File: src/rtl/div_pkg.sv
// Shared types for the iterative divider: operation codes, FSM states and helpers.
package div_pkg;

    typedef enum logic [1:0] {
        OpDiv  = 2'b00,
        OpDivu = 2'b01,
        OpRem  = 2'b10,
        OpRemu = 2'b11
    } div_op_e;

    typedef enum logic [2:0] {
        StIdle,
        StPrep,
        StIter,
        StFix,
        StDone
    } div_state_e;

    // funct3[0] clear selects the signed variants
    function automatic logic is_signed(div_op_e op);
        return (op == OpDiv) || (op == OpRem);
    endfunction

endpackage

File: src/rtl/iter_divider_if.sv
// Request/response bundle between the execute stage and the iterative divider.
interface iter_divider_if #(
    parameter int unsigned WIDTH = 32
) ();

    logic             start_i;
    logic [1:0]       op_i;
    logic [WIDTH-1:0] dividend_i;
    logic [WIDTH-1:0] divisor_i;
    logic             flush_i;
    logic             ready_o;
    logic [WIDTH-1:0] quotient_o;
    logic [WIDTH-1:0] remainder_o;
    logic             done_o;
    logic [WIDTH-1:0] result_o;

    modport master (
        output start_i, op_i, dividend_i, divisor_i, flush_i,
        input  ready_o, quotient_o, remainder_o, done_o, result_o
    );

    modport slave (
        input  start_i, op_i, dividend_i, divisor_i, flush_i,
        output ready_o, quotient_o, remainder_o, done_o, result_o
    );

endinterface

File: src/rtl/div_step.sv
// One radix-2 restoring division step: shift in a dividend bit, trial-subtract, restore.
module div_step #(
    parameter int unsigned WIDTH = 32
) (
    input  logic [WIDTH-1:0] rem_i,
    input  logic             bit_i,
    input  logic [WIDTH-1:0] divisor_i,
    output logic [WIDTH-1:0] rem_o,
    output logic             qbit_o
);

    logic [WIDTH:0] shifted;
    logic [WIDTH:0] trial;

    // rem_i < divisor_i always holds, so WIDTH+1 bits cannot overflow and the MSB is the borrow
    always_comb begin
        shifted = {rem_i, bit_i};
        trial   = shifted - {1'b0, divisor_i};
        qbit_o  = ~trial[WIDTH];
        rem_o   = qbit_o ? trial[WIDTH-1:0] : shifted[WIDTH-1:0];
    end

endmodule

File: src/rtl/iter_divider.sv
// Multi-cycle RISC-V DIV/DIVU/REM/REMU unit: one quotient bit per cycle, with short-cuts
// for divide-by-zero and signed overflow.
module iter_divider import div_pkg::*; #(
    parameter int unsigned WIDTH = 32
) (
    input  logic          clk_i,
    input  logic          reset_ni,
    iter_divider_if.slave bus
);

    localparam int unsigned CntW = $clog2(WIDTH);
    localparam logic [WIDTH-1:0] MinNeg = {1'b1, {(WIDTH-1){1'b0}}};

    div_state_e       state_q;
    div_op_e          op_q;
    logic [WIDTH-1:0] a_q;      // dividend, then shifts into the quotient
    logic [WIDTH-1:0] b_q;
    logic [WIDTH-1:0] rem_q;
    logic [CntW-1:0]  cnt_q;
    logic             negq_q;
    logic             negr_q;
    logic [WIDTH-1:0] quot_q;
    logic [WIDTH-1:0] remd_q;
    logic [WIDTH-1:0] res_q;
    logic             done_q;

    logic [WIDTH-1:0] step_rem;
    logic             step_bit;
    logic             a_neg;
    logic             b_neg;
    logic             overflow;
    logic [WIDTH-1:0] abs_a;
    logic [WIDTH-1:0] abs_b;
    logic [WIDTH-1:0] q_fix;
    logic [WIDTH-1:0] r_fix;

    div_step #(
        .WIDTH (WIDTH)
    ) u_step (
        .rem_i     (rem_q),
        .bit_i     (a_q[WIDTH-1]),
        .divisor_i (b_q),
        .rem_o     (step_rem),
        .qbit_o    (step_bit)
    );

    always_comb begin
        a_neg    = is_signed(op_q) & a_q[WIDTH-1];
        b_neg    = is_signed(op_q) & b_q[WIDTH-1];
        abs_a    = a_neg ? -a_q : a_q;
        abs_b    = b_neg ? -b_q : b_q;
        overflow = is_signed(op_q) && (a_q == MinNeg) && (b_q == '1);
        q_fix    = negq_q ? -a_q : a_q;
        r_fix    = negr_q ? -rem_q : rem_q;
    end

    function automatic logic [WIDTH-1:0] pick(div_op_e op, logic [WIDTH-1:0] q,
                                              logic [WIDTH-1:0] r);
        return ((op == OpRem) || (op == OpRemu)) ? r : q;
    endfunction

    always_ff @(posedge clk_i or negedge reset_ni) begin
        if (!reset_ni) begin
            state_q <= StIdle;
            op_q    <= OpDiv;
            a_q     <= '0;
            b_q     <= '0;
            rem_q   <= '0;
            cnt_q   <= '0;
            negq_q  <= 1'b0;
            negr_q  <= 1'b0;
            quot_q  <= '0;
            remd_q  <= '0;
            res_q   <= '0;
            done_q  <= 1'b0;
        end else begin
            done_q <= 1'b0;
            unique case (state_q)
                StIdle: begin
                    if (bus.start_i) begin
                        op_q    <= div_op_e'(bus.op_i);
                        a_q     <= bus.dividend_i;
                        b_q     <= bus.divisor_i;
                        state_q <= StPrep;
                    end
                end
                StPrep: begin
                    if (bus.flush_i) begin
                        state_q <= StIdle;
                    end else if (b_q == '0) begin
                        quot_q  <= '1;
                        remd_q  <= a_q;
                        res_q   <= pick(op_q, '1, a_q);
                        done_q  <= 1'b1;
                        state_q <= StDone;
                    end else if (overflow) begin
                        quot_q  <= a_q;
                        remd_q  <= '0;
                        res_q   <= pick(op_q, a_q, '0);
                        done_q  <= 1'b1;
                        state_q <= StDone;
                    end else begin
                        a_q     <= abs_a;
                        b_q     <= abs_b;
                        rem_q   <= '0;
                        cnt_q   <= CntW'(WIDTH - 1);
                        negq_q  <= a_neg ^ b_neg;
                        negr_q  <= a_neg;
                        state_q <= StIter;
                    end
                end
                StIter: begin
                    if (bus.flush_i) begin
                        state_q <= StIdle;
                    end else begin
                        rem_q <= step_rem;
                        a_q   <= {a_q[WIDTH-2:0], step_bit};
                        cnt_q <= cnt_q - CntW'(1);
                        if (cnt_q == '0) begin
                            state_q <= StFix;
                        end
                    end
                end
                StFix: begin
                    if (bus.flush_i) begin
                        state_q <= StIdle;
                    end else begin
                        quot_q  <= q_fix;
                        remd_q  <= r_fix;
                        res_q   <= pick(op_q, q_fix, r_fix);
                        done_q  <= 1'b1;
                        state_q <= StDone;
                    end
                end
                StDone: begin
                    if (bus.flush_i) begin
                        state_q <= StIdle;
                    end else if (bus.start_i) begin
                        op_q    <= div_op_e'(bus.op_i);
                        a_q     <= bus.dividend_i;
                        b_q     <= bus.divisor_i;
                        state_q <= StPrep;
                    end else begin
                        state_q <= StIdle;
                    end
                end
                default: state_q <= StIdle;
            endcase
        end
    end

    assign bus.ready_o     = (state_q == StIdle) || (state_q == StDone);
    assign bus.done_o      = done_q;
    assign bus.quotient_o  = quot_q;
    assign bus.remainder_o = remd_q;
    assign bus.result_o    = res_q;

endmodule

File: src/flat_wrapper.sv
// flat-port wrapper written by rule: the top's interface ports become plain ports
module iter_divider_flat import div_pkg::*;
#(
    parameter int unsigned WIDTH = 32
)
  (clk_i, reset_ni, bus_start_i, bus_op_i, bus_dividend_i, bus_divisor_i, bus_flush_i, bus_ready_o, bus_quotient_o, bus_remainder_o, bus_done_o, bus_result_o);
  iter_divider_if #(.WIDTH(WIDTH)) bus_i ();
  input  logic clk_i;
  input  logic reset_ni;
  input wire logic [$bits(bus_i.start_i)-1:0] bus_start_i;
  input wire logic [$bits(bus_i.op_i)-1:0] bus_op_i;
  input wire logic [$bits(bus_i.dividend_i)-1:0] bus_dividend_i;
  input wire logic [$bits(bus_i.divisor_i)-1:0] bus_divisor_i;
  input wire logic [$bits(bus_i.flush_i)-1:0] bus_flush_i;
  output wire logic [$bits(bus_i.ready_o)-1:0] bus_ready_o;
  output wire logic [$bits(bus_i.quotient_o)-1:0] bus_quotient_o;
  output wire logic [$bits(bus_i.remainder_o)-1:0] bus_remainder_o;
  output wire logic [$bits(bus_i.done_o)-1:0] bus_done_o;
  output wire logic [$bits(bus_i.result_o)-1:0] bus_result_o;
  assign bus_i.start_i = bus_start_i;
  assign bus_i.op_i = bus_op_i;
  assign bus_i.dividend_i = bus_dividend_i;
  assign bus_i.divisor_i = bus_divisor_i;
  assign bus_i.flush_i = bus_flush_i;
  assign bus_ready_o = bus_i.ready_o;
  assign bus_quotient_o = bus_i.quotient_o;
  assign bus_remainder_o = bus_i.remainder_o;
  assign bus_done_o = bus_i.done_o;
  assign bus_result_o = bus_i.result_o;
  iter_divider #(.WIDTH(WIDTH)) u_core (.clk_i(clk_i), .reset_ni(reset_ni), .bus(bus_i));
endmodule
File: config.mk
export PLATFORM = ihp-sg13g2
export DESIGN_NAME = iter_divider_flat
export DESIGN_NICKNAME = d
export VERILOG_FILES = /design/src/rtl/div_pkg.sv /design/src/rtl/iter_divider_if.sv /design/src/rtl/div_step.sv /design/src/rtl/iter_divider.sv /design/src/flat_wrapper.sv
export SDC_FILE = /design/constraint.sdc
export NUM_CORES = 1
export LEC_CHECK = 0
export ABC_CLOCK_PERIOD_IN_PS = 7000
export BUFFER_PORTS_ARGS = -buffer_cell sg13g2_buf_4
export CAP_MARGIN = 15
export CELL_PAD_IN_SITES_DETAIL_PLACEMENT = 0
export CELL_PAD_IN_SITES_GLOBAL_PLACEMENT = 1
export CORE_MARGIN = 24
export CORE_UTILIZATION = 52
export CTS_BUF_LIST = sg13g2_buf_8
export DETAILED_ROUTE_END_ITERATION = 6
export GPL_ROUTABILITY_DRIVEN = 0
export GPL_TIMING_DRIVEN = 0
export PLACE_DENSITY_LB_ADDON = 0.1
export SYNTH_ARGS = -nofsm -noshare
export SYNTH_HDL_FRONTEND = slang
export SYNTH_SLANG_ARGS = --single-unit
File: constraint.sdc
create_clock -name clk_i -period 7 [get_ports clk_i]
set_input_delay 1.05 -clock clk_i [delete_from_list [all_inputs] [get_ports clk_i]]
set_output_delay 1.05 -clock clk_i [all_outputs]
set_load 0.05 [all_outputs]
## After elaboration in Yosys (flattened, before gate mapping)

Index checks and enable logic that the tools add are counted.

| storage, ports and cells | value |
|---|---|
| flip-flop bits (word level) | 205 |
| bits in latches | 0 |
| RAM bits | 0 |
| ROM bits | 0 |
| bits of input ports | 70 |
| output and inout port bits | 98 |
| logic and storage cells | 128 |
| memories | 0 |

| operators by class | value |
|---|---|
| $add $sub $neg | 5 |
| multiply operators | 0 |
| div/mod/pow operators | 0 |
| magnitude comparators | 0 |
| equal/unequal tests | 19 |
| shift-type cells | 0 |
| mux-type cells | 64 |
| bitwise logic cells | 7 |
| reduce and logical (&&, ||, !) cells | 21 |

Operators by type and width:

| operator | number |
|---|---|
| 32-bit two-way mux | 35 |
| 32-bit case mux with 2 select lines | 4 |
| 32-bit case mux with 4 select lines | 1 |
| 32-bit negation | 3 |
| 32-bit case mux with 3 select lines | 1 |
| 32-bit == test (second input constant) | 2 |
| 33-bit by 32-bit subtractor with 33-bit output | 1 |
| 32-bit logical NOT | 1 |
| 3-bit two-way mux | 8 |
| 5-bit two-way mux | 4 |
| 3-bit case mux with 5 select lines | 1 |
| 2-bit != test (second input constant) | 7 |
| 5-bit case mux with 2 select lines | 1 |
| 4-bit AND reduction | 2 |
| 7-bit AND reduction | 1 |
| 3-bit by 2-bit == test with 1-bit output (second input constant) | 2 |
| 6-bit AND reduction | 1 |
| 2-bit nonzero test | 3 |
| 5-bit logical NOT | 1 |
| 1-bit two-way mux | 5 |
| 5-bit AND reduction | 1 |
| 5-bit by 1-bit subtractor with 5-bit output (second input constant) | 1 |
| 2-bit == test (second input constant) | 2 |
| 2-bit two-way mux | 2 |
| other kinds (17) | 26 |

## Logic depth before layout (Yosys ltp)

Gate-level depths: netlist (run 1).

| depth | value |
|---|---|
| depth in word-level cells | 8 |
| mapped depth | 21 |
| depth with buffers taken out | 12 |

## Hierarchy

Synthesis (run 1) repeated with hierarchy kept, for this count alone.

| unflattened totals | value |
|---|---|
| cells, all modules | 2472 |
| area, all modules | 32399.9 um2 |

By module, submodules not included:

| module | instances | cells each | area an instance (um2) | sequential area each (um2) |
|---|---|---|---|---|
| iter_divider | 1 | 1623 | 23883.7 | 10042.7 |
| div_step | 1 | 849 | 8516.2 | 0.0 |

## Least setup slack after synthesis (run 1)

No wires, ideal clock.

| path | value |
|---|---|
| path kind | flip-flop to flip-flop |
| start | reg u_core.a_q[31] |
| end | reg u_core.rem_q[17] |
| library setup time | 0.121 ns |
| arrival time | 2.177 ns |
| data required time | 6.879 ns |
| setup slack | 4.702 ns |
| stages on the path, launching flop included | 21 |
| buffers on the path | 8 |
| clock period less this slack | 2.298 ns |
| path through | dfrbpq_1 > buf_16 > nand2b_2 > buf_8 > a21oi_2 > o21ai_1 > buf_4 > a221oi_1 > buf_2 > or2_2 > buf_8 > a221oi_1 > buf_8 > o21ai_1 > and2_1 > a221oi_1 > buf_4 > o21ai_1 > buf_4 > and4_1 > or3_1 |

| between the ends | value |
|---|---|
| longest elaborated chain between the ends | 5 |
| elaborated cells on any way between the ends | 9 |
| those cells by class | add/sub (1); eq/ne (2); mux (3); reduce/logical (3) |

RTL lines:

| what | RTL line | RTL |
|---|---|---|
| from (decl) | iter_divider.sv:16 | `logic [WIDTH-1:0] a_q;` |
| from (signal assigned) | iter_divider.sv:82 | `a_q <= bus.dividend_i;` |
| from (signal assigned) | iter_divider.sv:103 | `a_q <= abs_a;` |
| from (signal assigned) | iter_divider.sv:117 | `a_q <= {a_q[WIDTH-2:0], step_bit};` |
| parallel branches: the longest is 5 deep, another holds 33-bit by 32-bit subtractor with 33-bit output | - |  |
| to (signal assigned) | iter_divider.sv:116 | `rem_q <= step_rem;` |
| to (decl) | iter_divider.sv:18 | `logic [WIDTH-1:0] rem_q;` |

Parallel ways; which one is timed is not known. The select of a mux whose other input is x is not followed.
A chain may end at the register's enable or synchronous reset.

## Worst setup path in the final report (run 1)

| path | value |
|---|---|
| start | reg u_core.a_q[31] |
| end | reg u_core.a_q[7] |

| between the ends | value |
|---|---|
| longest elaborated chain between the ends | 5 |
| elaborated cells on any way between the ends | 7 |
| those cells by class | eq/ne (3); bitwise (1); reduce/logical (3) |

RTL lines:

| what | RTL line | RTL |
|---|---|---|
| 32-bit == test | iter_divider.sv:52 | `overflow = is_signed(op_q) && (a_q == MinNeg) && (b_q == '1);` |
| 1-bit logical AND (2 in a row) | iter_divider.sv:52 |  |
| 2-bit != test (no source line) | - |  |
| 7-bit AND reduction (no source line) * | - |  |

Every way passes the cells marked *; elsewhere a longest branch is shown, timed or not.

==> impl_results.md, run 1 <==
- Syn nets: 2,090
- Post-Route WL: 86.5 mm
- Peak supply drop: 4.85 mV
- # hold bufs at CTS: 0
- Post_cts resized: 0
- Die Height: 280 µm
- Endpoints failing setup: 0
- Setup CP Type: flop to flop
- H-tree levels: 2
- First-pass GRT wire length: 125 mm
- Syn. warnings: 1
- CTS tree: built
- GRT Util Overall: 14.1%
- Min Hold Slack: 289 ps
- TritonCTS buffer count: 31
- Metal3 usage: 20.6%
- Max-cap check violation count: 0
- I/O pins: 168
- Clock slew at reported path FFs: 40 ps
- Commonest cells after routing, fill and taps aside: buf_1, o21ai_1, dfrbpq_1, buf_4, nand2_1
- Metal2 Usage GRT: 36.3%
- P per Cell Area: 189 nW/µm²
- Design area: 32,600 µm²
- GRT Residual Overflow: 0
- Die area: 78,400 µm²
- Vias in the first global route: 15,900
- Clock buffer depth: 3
- R2R setup slack: 2990 ps
- CP endpoint kind: flop
- Ant diodes: 0
- Area of the multi-input gates: 14,800 µm²
- Hold WC Path Type: flop to flop
- CTS sink count: 205
- Setup crit start kind: flop
- Final Hold Viols: 0
- Reg2reg end: u_core.a_q[7]
- Cell Int Power: 3.72 mW
- Worst setup path end: u_core.a_q[7]
- Setup bufs post-CTS: 0
- Setup Skew: 24.3 ps
- Worst R2R Start: u_core.a_q[31]
- Top FF cell, synth: dfrbpq_1
- Leakage: 1440 nW
- Required @ worst endpoint: 7160 ps
- Post-route ant nets: 0
- Sequential cell area: 10,000 µm²
- Tcrit/Tclk final: 57.3%
- Syn Area/Cell: 13.9 µm²
- F_max: 0.249 GHz
- Filler Cell Count: 2,917
- Most common cell after layout, fill and taps aside: buf_1
- Initial core utilization: 53.3%
- Vias/cell: 7.10
- RSZ-0062 raised after global routing: no
- Antenna violations before repair: 0
- Final nets: 2,483
- Worst setup path start: u_core.a_q[31]
- Worst Tran Pin Value: 421 ps
- Buffers on Ports: 166
- Core Rows: 60
- Cells after synthesis: 2,020
- Synth Cell Area: 28,000 µm²
- Root buf cell: buf_8
- Starting DRC count in detailed routing: 1,542
- Grt peak-use layer: Metal2
- Die W: 280 µm
- Slew Limit Headroom: 83.2%
- Max FO, Critical Path: 8
- Fin crit period: 4010 ps
- Clk pwr share: 10.8%
- Core Util, Final: 62.0%
- Seq/Total Area, Yosys: 35.9%
- Layout cell share with drive strength beyond 1: 14.5%
- Switching share of total power: 39.6%
- Combinational share of power: 52.0%
- Slew Viols, Final: 0
- DP Wirelength: 72.0 mm
- FF-to-FF path depth: 19
- Post-synthesis cell type count: 40
- Yosys reg bits: 205
- Final setup TNS: 0 ps
- Area Growth Syn to Fin: 16.5%
- Status: completed
- CP Data Arrival Time: 4170 ps
- Core area: 52,600 µm²
- Clk Latency, worst-skew pair: 290 ps
- Placed Area: 31,800 µm²
- Sequential power share: 37.2%
- DRC Markers: 0
- Global-route Metal4 utilization: 1.48%
- Largest net degree at the start of global routing: 9
- Pins over their fanout limit: 0
- Psw: 2.44 mW
- DR pass1 iterations: 5
- Tap Cells: 0
- Via count: 17,100
- Wirelength per Cell: 35.8 µm
[power groups by stage]
stage	combinational, mW	sequential [mW]	clock [mW]
floorplan	1.82	2.55	0
CTS	3.15	2.29	0.661
global placement	2.95	2.30	0
finish	3.20	2.29	0.667
global route	3.44	2.32	0.707
detailed placement	3.14	2.31	0
[logic make-up (layout without fill, tap and decap cells)]
family | after synthesis | count (layout) | share of synthesized area (%)
AOI/OAI and AO/OA | 570 | 570 | 19.8
xor gates and xnor gates | 94 | 94 | 4.87
buffers and inverters | 333 | 728 | 11.4
DFF | 205 | 205 | 35.9
muxes | 68 | 68 | 4.41
and+or+nand+nor | 750 | 750 | 23.7
[sequential cells by signal, indices dropped and copies added, names as in the netlist]
register                count
u_core.negq_q               1
u_core.state_q              3
u_core.bus.result_o        32
u_core.b_q                 32
u_core.cnt_q                5
u_core.bus.quotient_o      32
u_core.bus.done_o           1
u_core.op_q                 2
u_core.rem_q               32
u_core.a_q                 32
u_core.negr_q               1
u_core.bus.remainder_o     32
[cells in the mapped netlist (16+ instances only)]
library cell | n | area share (%)
buf_4 | 38 | 2.0
nand3b_1 | 19 | 0.86
o21ai_1 | 319 | 10
inv_1 | 55 | 1.1
nand4_1 | 21 | 0.82
nor4_1 | 16 | 0.62
a21oi_1 | 111 | 3.6
nor2_1 | 123 | 3.2
mux2_1 | 68 | 4.4
nor2b_1 | 38 | 1.2
a22oi_1 | 98 | 3.8
buf_8 | 25 | 2.1
xnor2_1 | 69 | 3.6
xor2_1 | 25 | 1.3
and2_1 | 40 | 1.3
a221oi_1 | 25 | 1.3
nand2b_1 | 48 | 1.6
buf_1 | 152 | 3.9
nor3_1 | 65 | 2.1
nand2_1 | 201 | 5.2
or2_1 | 19 | 0.62
nand3_1 | 114 | 3.7
dfrbpq_1 | 205 | 36
buf_2 | 56 | 1.8
[final cells by class]
| cell class | instances | share of cell area [%] |
|---|---|---|
| clock buffers | 33 | 2.39 |
| flip-flops and latches | 205 | 30.8 |
| clock inverters | 2 | 0.0389 |
| multi-input cells | 1482 | 45.3 |
| plain buffers | 273 | 8.72 |
| inverters | 60 | 1.05 |
| repair buffers | 360 | 11.7 |
[routing by layer]
metal,share of wire (%),wire length (µm)
Metal5,0.096,83
Metal4,11,9860
Metal3,41,35800
Metal2,47,40700
[worst min-delay path by stage]
stage | start | endpoint | cells past startpoint
floorplan | u_core.cnt_q[2] | u_core.cnt_q[2] | 1
global placement | u_core.bus.remainder_o[16] | u_core.bus.remainder_o[16] | 2
detailed placement | u_core.bus.result_o[20] | u_core.bus.result_o[20] | 2
CTS | u_core.bus.result_o[20] | u_core.bus.result_o[20] | 2
global route | u_core.bus.remainder_o[27] | u_core.bus.remainder_o[27] | 2
finish | u_core.bus.result_o[17] | u_core.bus.result_o[17] | 2
[critical path, cell delays in order, from the launching register on]
cell,delay (ps)
dfrbpq_1,210
buf_16,90
buf_1,210
inv_1,260
nor2_1,320
and3_1,200
nand4_1,220
nor4_1,430
and2_1,190
nor2_1,40
buf_4,100
buf_1,190
a21oi_1,120
a21o_1,120
a21o_1,170
buf_8,110
buf_1,260
buf_8,160
buf_1,260
mux2_1,230
[through the flow]
step	power, mW	instances	worst slack [ps]
after floorplan	4.37	2020	4700
after global placement	5.25	2186	4110
after detailed placement	5.45	2380	3050
after CTS	6.11	2415	3020
after global routing	6.46	2415	2790
final	6.16	2415	2990
(Power assumes the default switching activity.)
==> inputs of run 2 (changes only) <==
--- a/config.mk
+++ b/config.mk
@@ -5,13 +5,13 @@
 export SDC_FILE = /design/constraint.sdc
 export NUM_CORES = 1
 export LEC_CHECK = 0
-export ABC_CLOCK_PERIOD_IN_PS = 7000
+export ABC_CLOCK_PERIOD_IN_PS = 4100
 export BUFFER_PORTS_ARGS = -buffer_cell sg13g2_buf_4
 export CAP_MARGIN = 15
 export CELL_PAD_IN_SITES_DETAIL_PLACEMENT = 0
 export CELL_PAD_IN_SITES_GLOBAL_PLACEMENT = 1
 export CORE_MARGIN = 24
-export CORE_UTILIZATION = 52
+export CORE_UTILIZATION = 48
 export CTS_BUF_LIST = sg13g2_buf_8
 export DETAILED_ROUTE_END_ITERATION = 6
 export GPL_ROUTABILITY_DRIVEN = 0
==> constraint.sdc (replaced) <==
create_clock -name clk_i -period 4.1 [get_ports clk_i]
set_input_delay 0.615 -clock clk_i [delete_from_list [all_inputs] [get_ports clk_i]]
set_output_delay 0.615 -clock clk_i [all_outputs]
set_load 0.05 [all_outputs]
==> impl_results.md, run 2 (synthesis results as in run 1) <==
- Placed Area: 31,800 µm² (about the same)
- Pins over their fanout limit: 0 (unchanged)
- Max-cap check violation count: 0 (unchanged)
- Design area: 32,600 µm² (about the same)
- CTS sink count: 205 (unchanged)
- Wirelength per Cell: 36.8 µm (was 35.8 µm)
- Clk Latency, worst-skew pair: 290 ps (about the same)
- Starting DRC count in detailed routing: 1,703 (was 1,542)
- Final Hold Viols: 0 (unchanged)
- Ant diodes: 0 (unchanged)
- Buffers on Ports: 166 (unchanged)
- Hold WC Path Type: flop to flop (unchanged)
- Status: completed (unchanged)
- Endpoints failing setup: 0 (unchanged)
- Slew Limit Headroom: 84.6% (was 83.2%)
- Clock buffer depth: 3 (unchanged)
- GRT Util Overall: 13.5% (was 14.1%)
- Die area: 83,800 µm² (was 78,400 µm²)
- RSZ-0062 raised after global routing: no (unchanged)
- Die Height: 290 µm (was 280 µm)
- F_max: 0.260 GHz (was 0.249 GHz)
- DR pass1 iterations: 5 (unchanged)
- GRT Residual Overflow: 0 (unchanged)
- Worst Tran Pin Value: 386 ps (was 421 ps)
- Sequential cell area: 10,000 µm² (unchanged)
- Slew Viols, Final: 0 (unchanged)
- DRC Markers: 0 (unchanged)
- Vias/cell: 7.02 (was 7.10)
- Leakage: 1730 nW (was 1440 nW)
- Setup Skew: 13.1 ps (was 24.3 ps)
- Area Growth Syn to Fin: 16.5% (about the same)
- Clock slew at reported path FFs: 30 ps (was 40 ps)
- Fin crit period: 3840 ps (was 4010 ps)
- Core Rows: 63 (was 60)
- Max FO, Critical Path: 8 (unchanged)
- H-tree levels: 2 (unchanged)
- Min Hold Slack: 287 ps (was 289 ps)
- Layout cell share with drive strength beyond 1: 14.6% (was 14.5%)
- Setup CP Type: flop to flop (unchanged)
- Die W: 290 µm (was 280 µm)
- DP Wirelength: 73.9 mm (was 72.0 mm)
- First-pass GRT wire length: 129 mm (was 125 mm)
- Final nets: 2,482 (was 2,483)
- Filler Cell Count: 3,340 (was 2,917)
- Most common cell after layout, fill and taps aside: buf_1 (unchanged)
- TritonCTS buffer count: 31 (unchanged)
- CTS tree: built (unchanged)
- Post-route ant nets: 0 (unchanged)
- Initial core utilization: 48.7% (was 53.3%)
- Vias in the first global route: 16,100 (was 15,900)
- Setup crit start kind: flop (unchanged)
- Root buf cell: buf_8 (unchanged)
- Peak supply drop: 7.77 mV (was 4.85 mV)
- Post-Route WL: 88.8 mm (was 86.5 mm)
- I/O pins: 168 (unchanged)
- CP Data Arrival Time: 4010 ps (was 4170 ps)
- Antenna violations before repair: 0 (unchanged)
- P per Cell Area: 323 nW/µm² (was 189 nW/µm²)
- Tcrit/Tclk final: 93.7% (was 57.3%)
- Tap Cells: 0 (unchanged)
- # hold bufs at CTS: 0 (unchanged)
- Final setup TNS: 0 ps (unchanged)
- Commonest cells after routing, fill and taps aside: buf_1, o21ai_1, dfrbpq_1, buf_4, nand2_1 (unchanged)
- Required @ worst endpoint: 4270 ps (was 7160 ps)
- CP endpoint kind: flop (unchanged)
- Area of the multi-input gates: 14,800 µm² (about the same)
- Largest net degree at the start of global routing: 9 (unchanged)
- Core area: 57,500 µm² (was 52,600 µm²)
- Via count: 16,900 (was 17,100)
run 2: metal layers:
layer | up-vias | routed length, µm | global-route usage [%]
Metal5 | - | 296 | 0
Metal3 | 1009 | 36900 | 19.9
Metal4 | 40 | 9760 | 1.96
Metal1 | 7919 | - | -
Metal2 | 7980 | 41900 | 33.9
run 2: power breakdown:
| group | internal [mW] | switching (mW) |
|---|---|---|
| clock | 0.595 | 0.551 |
| combinational | 2.04 | 3.43 |
| sequential | 3.71 | 0.203 |
| total | 6.35 | 4.18 |
run 2: final timing paths:
path | start | to | slack (ps) | depth (start not counted)
worst max-delay path | u_core.b_q[0] | u_core.a_q[18] | 260 | 23
worst min-delay path | u_core.bus.result_o[18] | u_core.bus.result_o[18] | 290 | 2
worst max register to register | u_core.b_q[0] | u_core.a_q[18] | 260 | 23
worst min register to register | u_core.bus.result_o[18] | u_core.bus.result_o[18] | 290 | 2
max in group asynchronous | reset_ni | u_core.bus.result_o[22] | 2330 | 6
min in group asynchronous | reset_ni | u_core.rem_q[1] | 750 | 2
run 2: layout make-up:
cell class | count | share of cell area (%)
Buffer | 273 | 8.72
Clock buffer | 33 | 2.39
Clock inverter | 2 | 0.0389
Inverter | 60 | 1.05
Multi-Input combinational cell | 1482 | 45.3
Sequential cell | 205 | 30.8
Timing Repair Buffer | 359 | 11.7
run 2: per-stage QoR:
stage          cells  total power [mW]  utilization [%]  setup WS (ps)
3_3_place_gp    2186              9.00             52.9           1170
3_5_place_dp    2379              9.34             55.3           30.3
6_report        2414              10.5             56.7            259
2_1_floorplan   2020              7.47                -           1800
4_1_cts         2414              10.5             56.7           19.5
5_1_grt         2414              11.1             56.7           13.9
run 2: repair_timing:
item / 4_1_cts / 5_1_grt
setup endpoints to repair: 0 / 33
setup buffers: 0 / 0
gates resized for setup: 0 / 2
run 2: critical path, stage by stage, from the launching register on:
cell      delay (ps)
dfrbpq_1         180
buf_8             80
buf_1            180
nor3_2           250
nand3_1          130
buf_2            130
nor4_2           250
and3_1           170
buf_2            100
nand2_2           90
nor4_2           110
buf_4            160
buf_1            190
nor2_1            80
buf_4            100
buf_1            200
a21oi_1          120
a21o_1           120
a21o_1           190
buf_8            120
buf_2            170
buf_8            120
buf_1            250
mux2_1           230
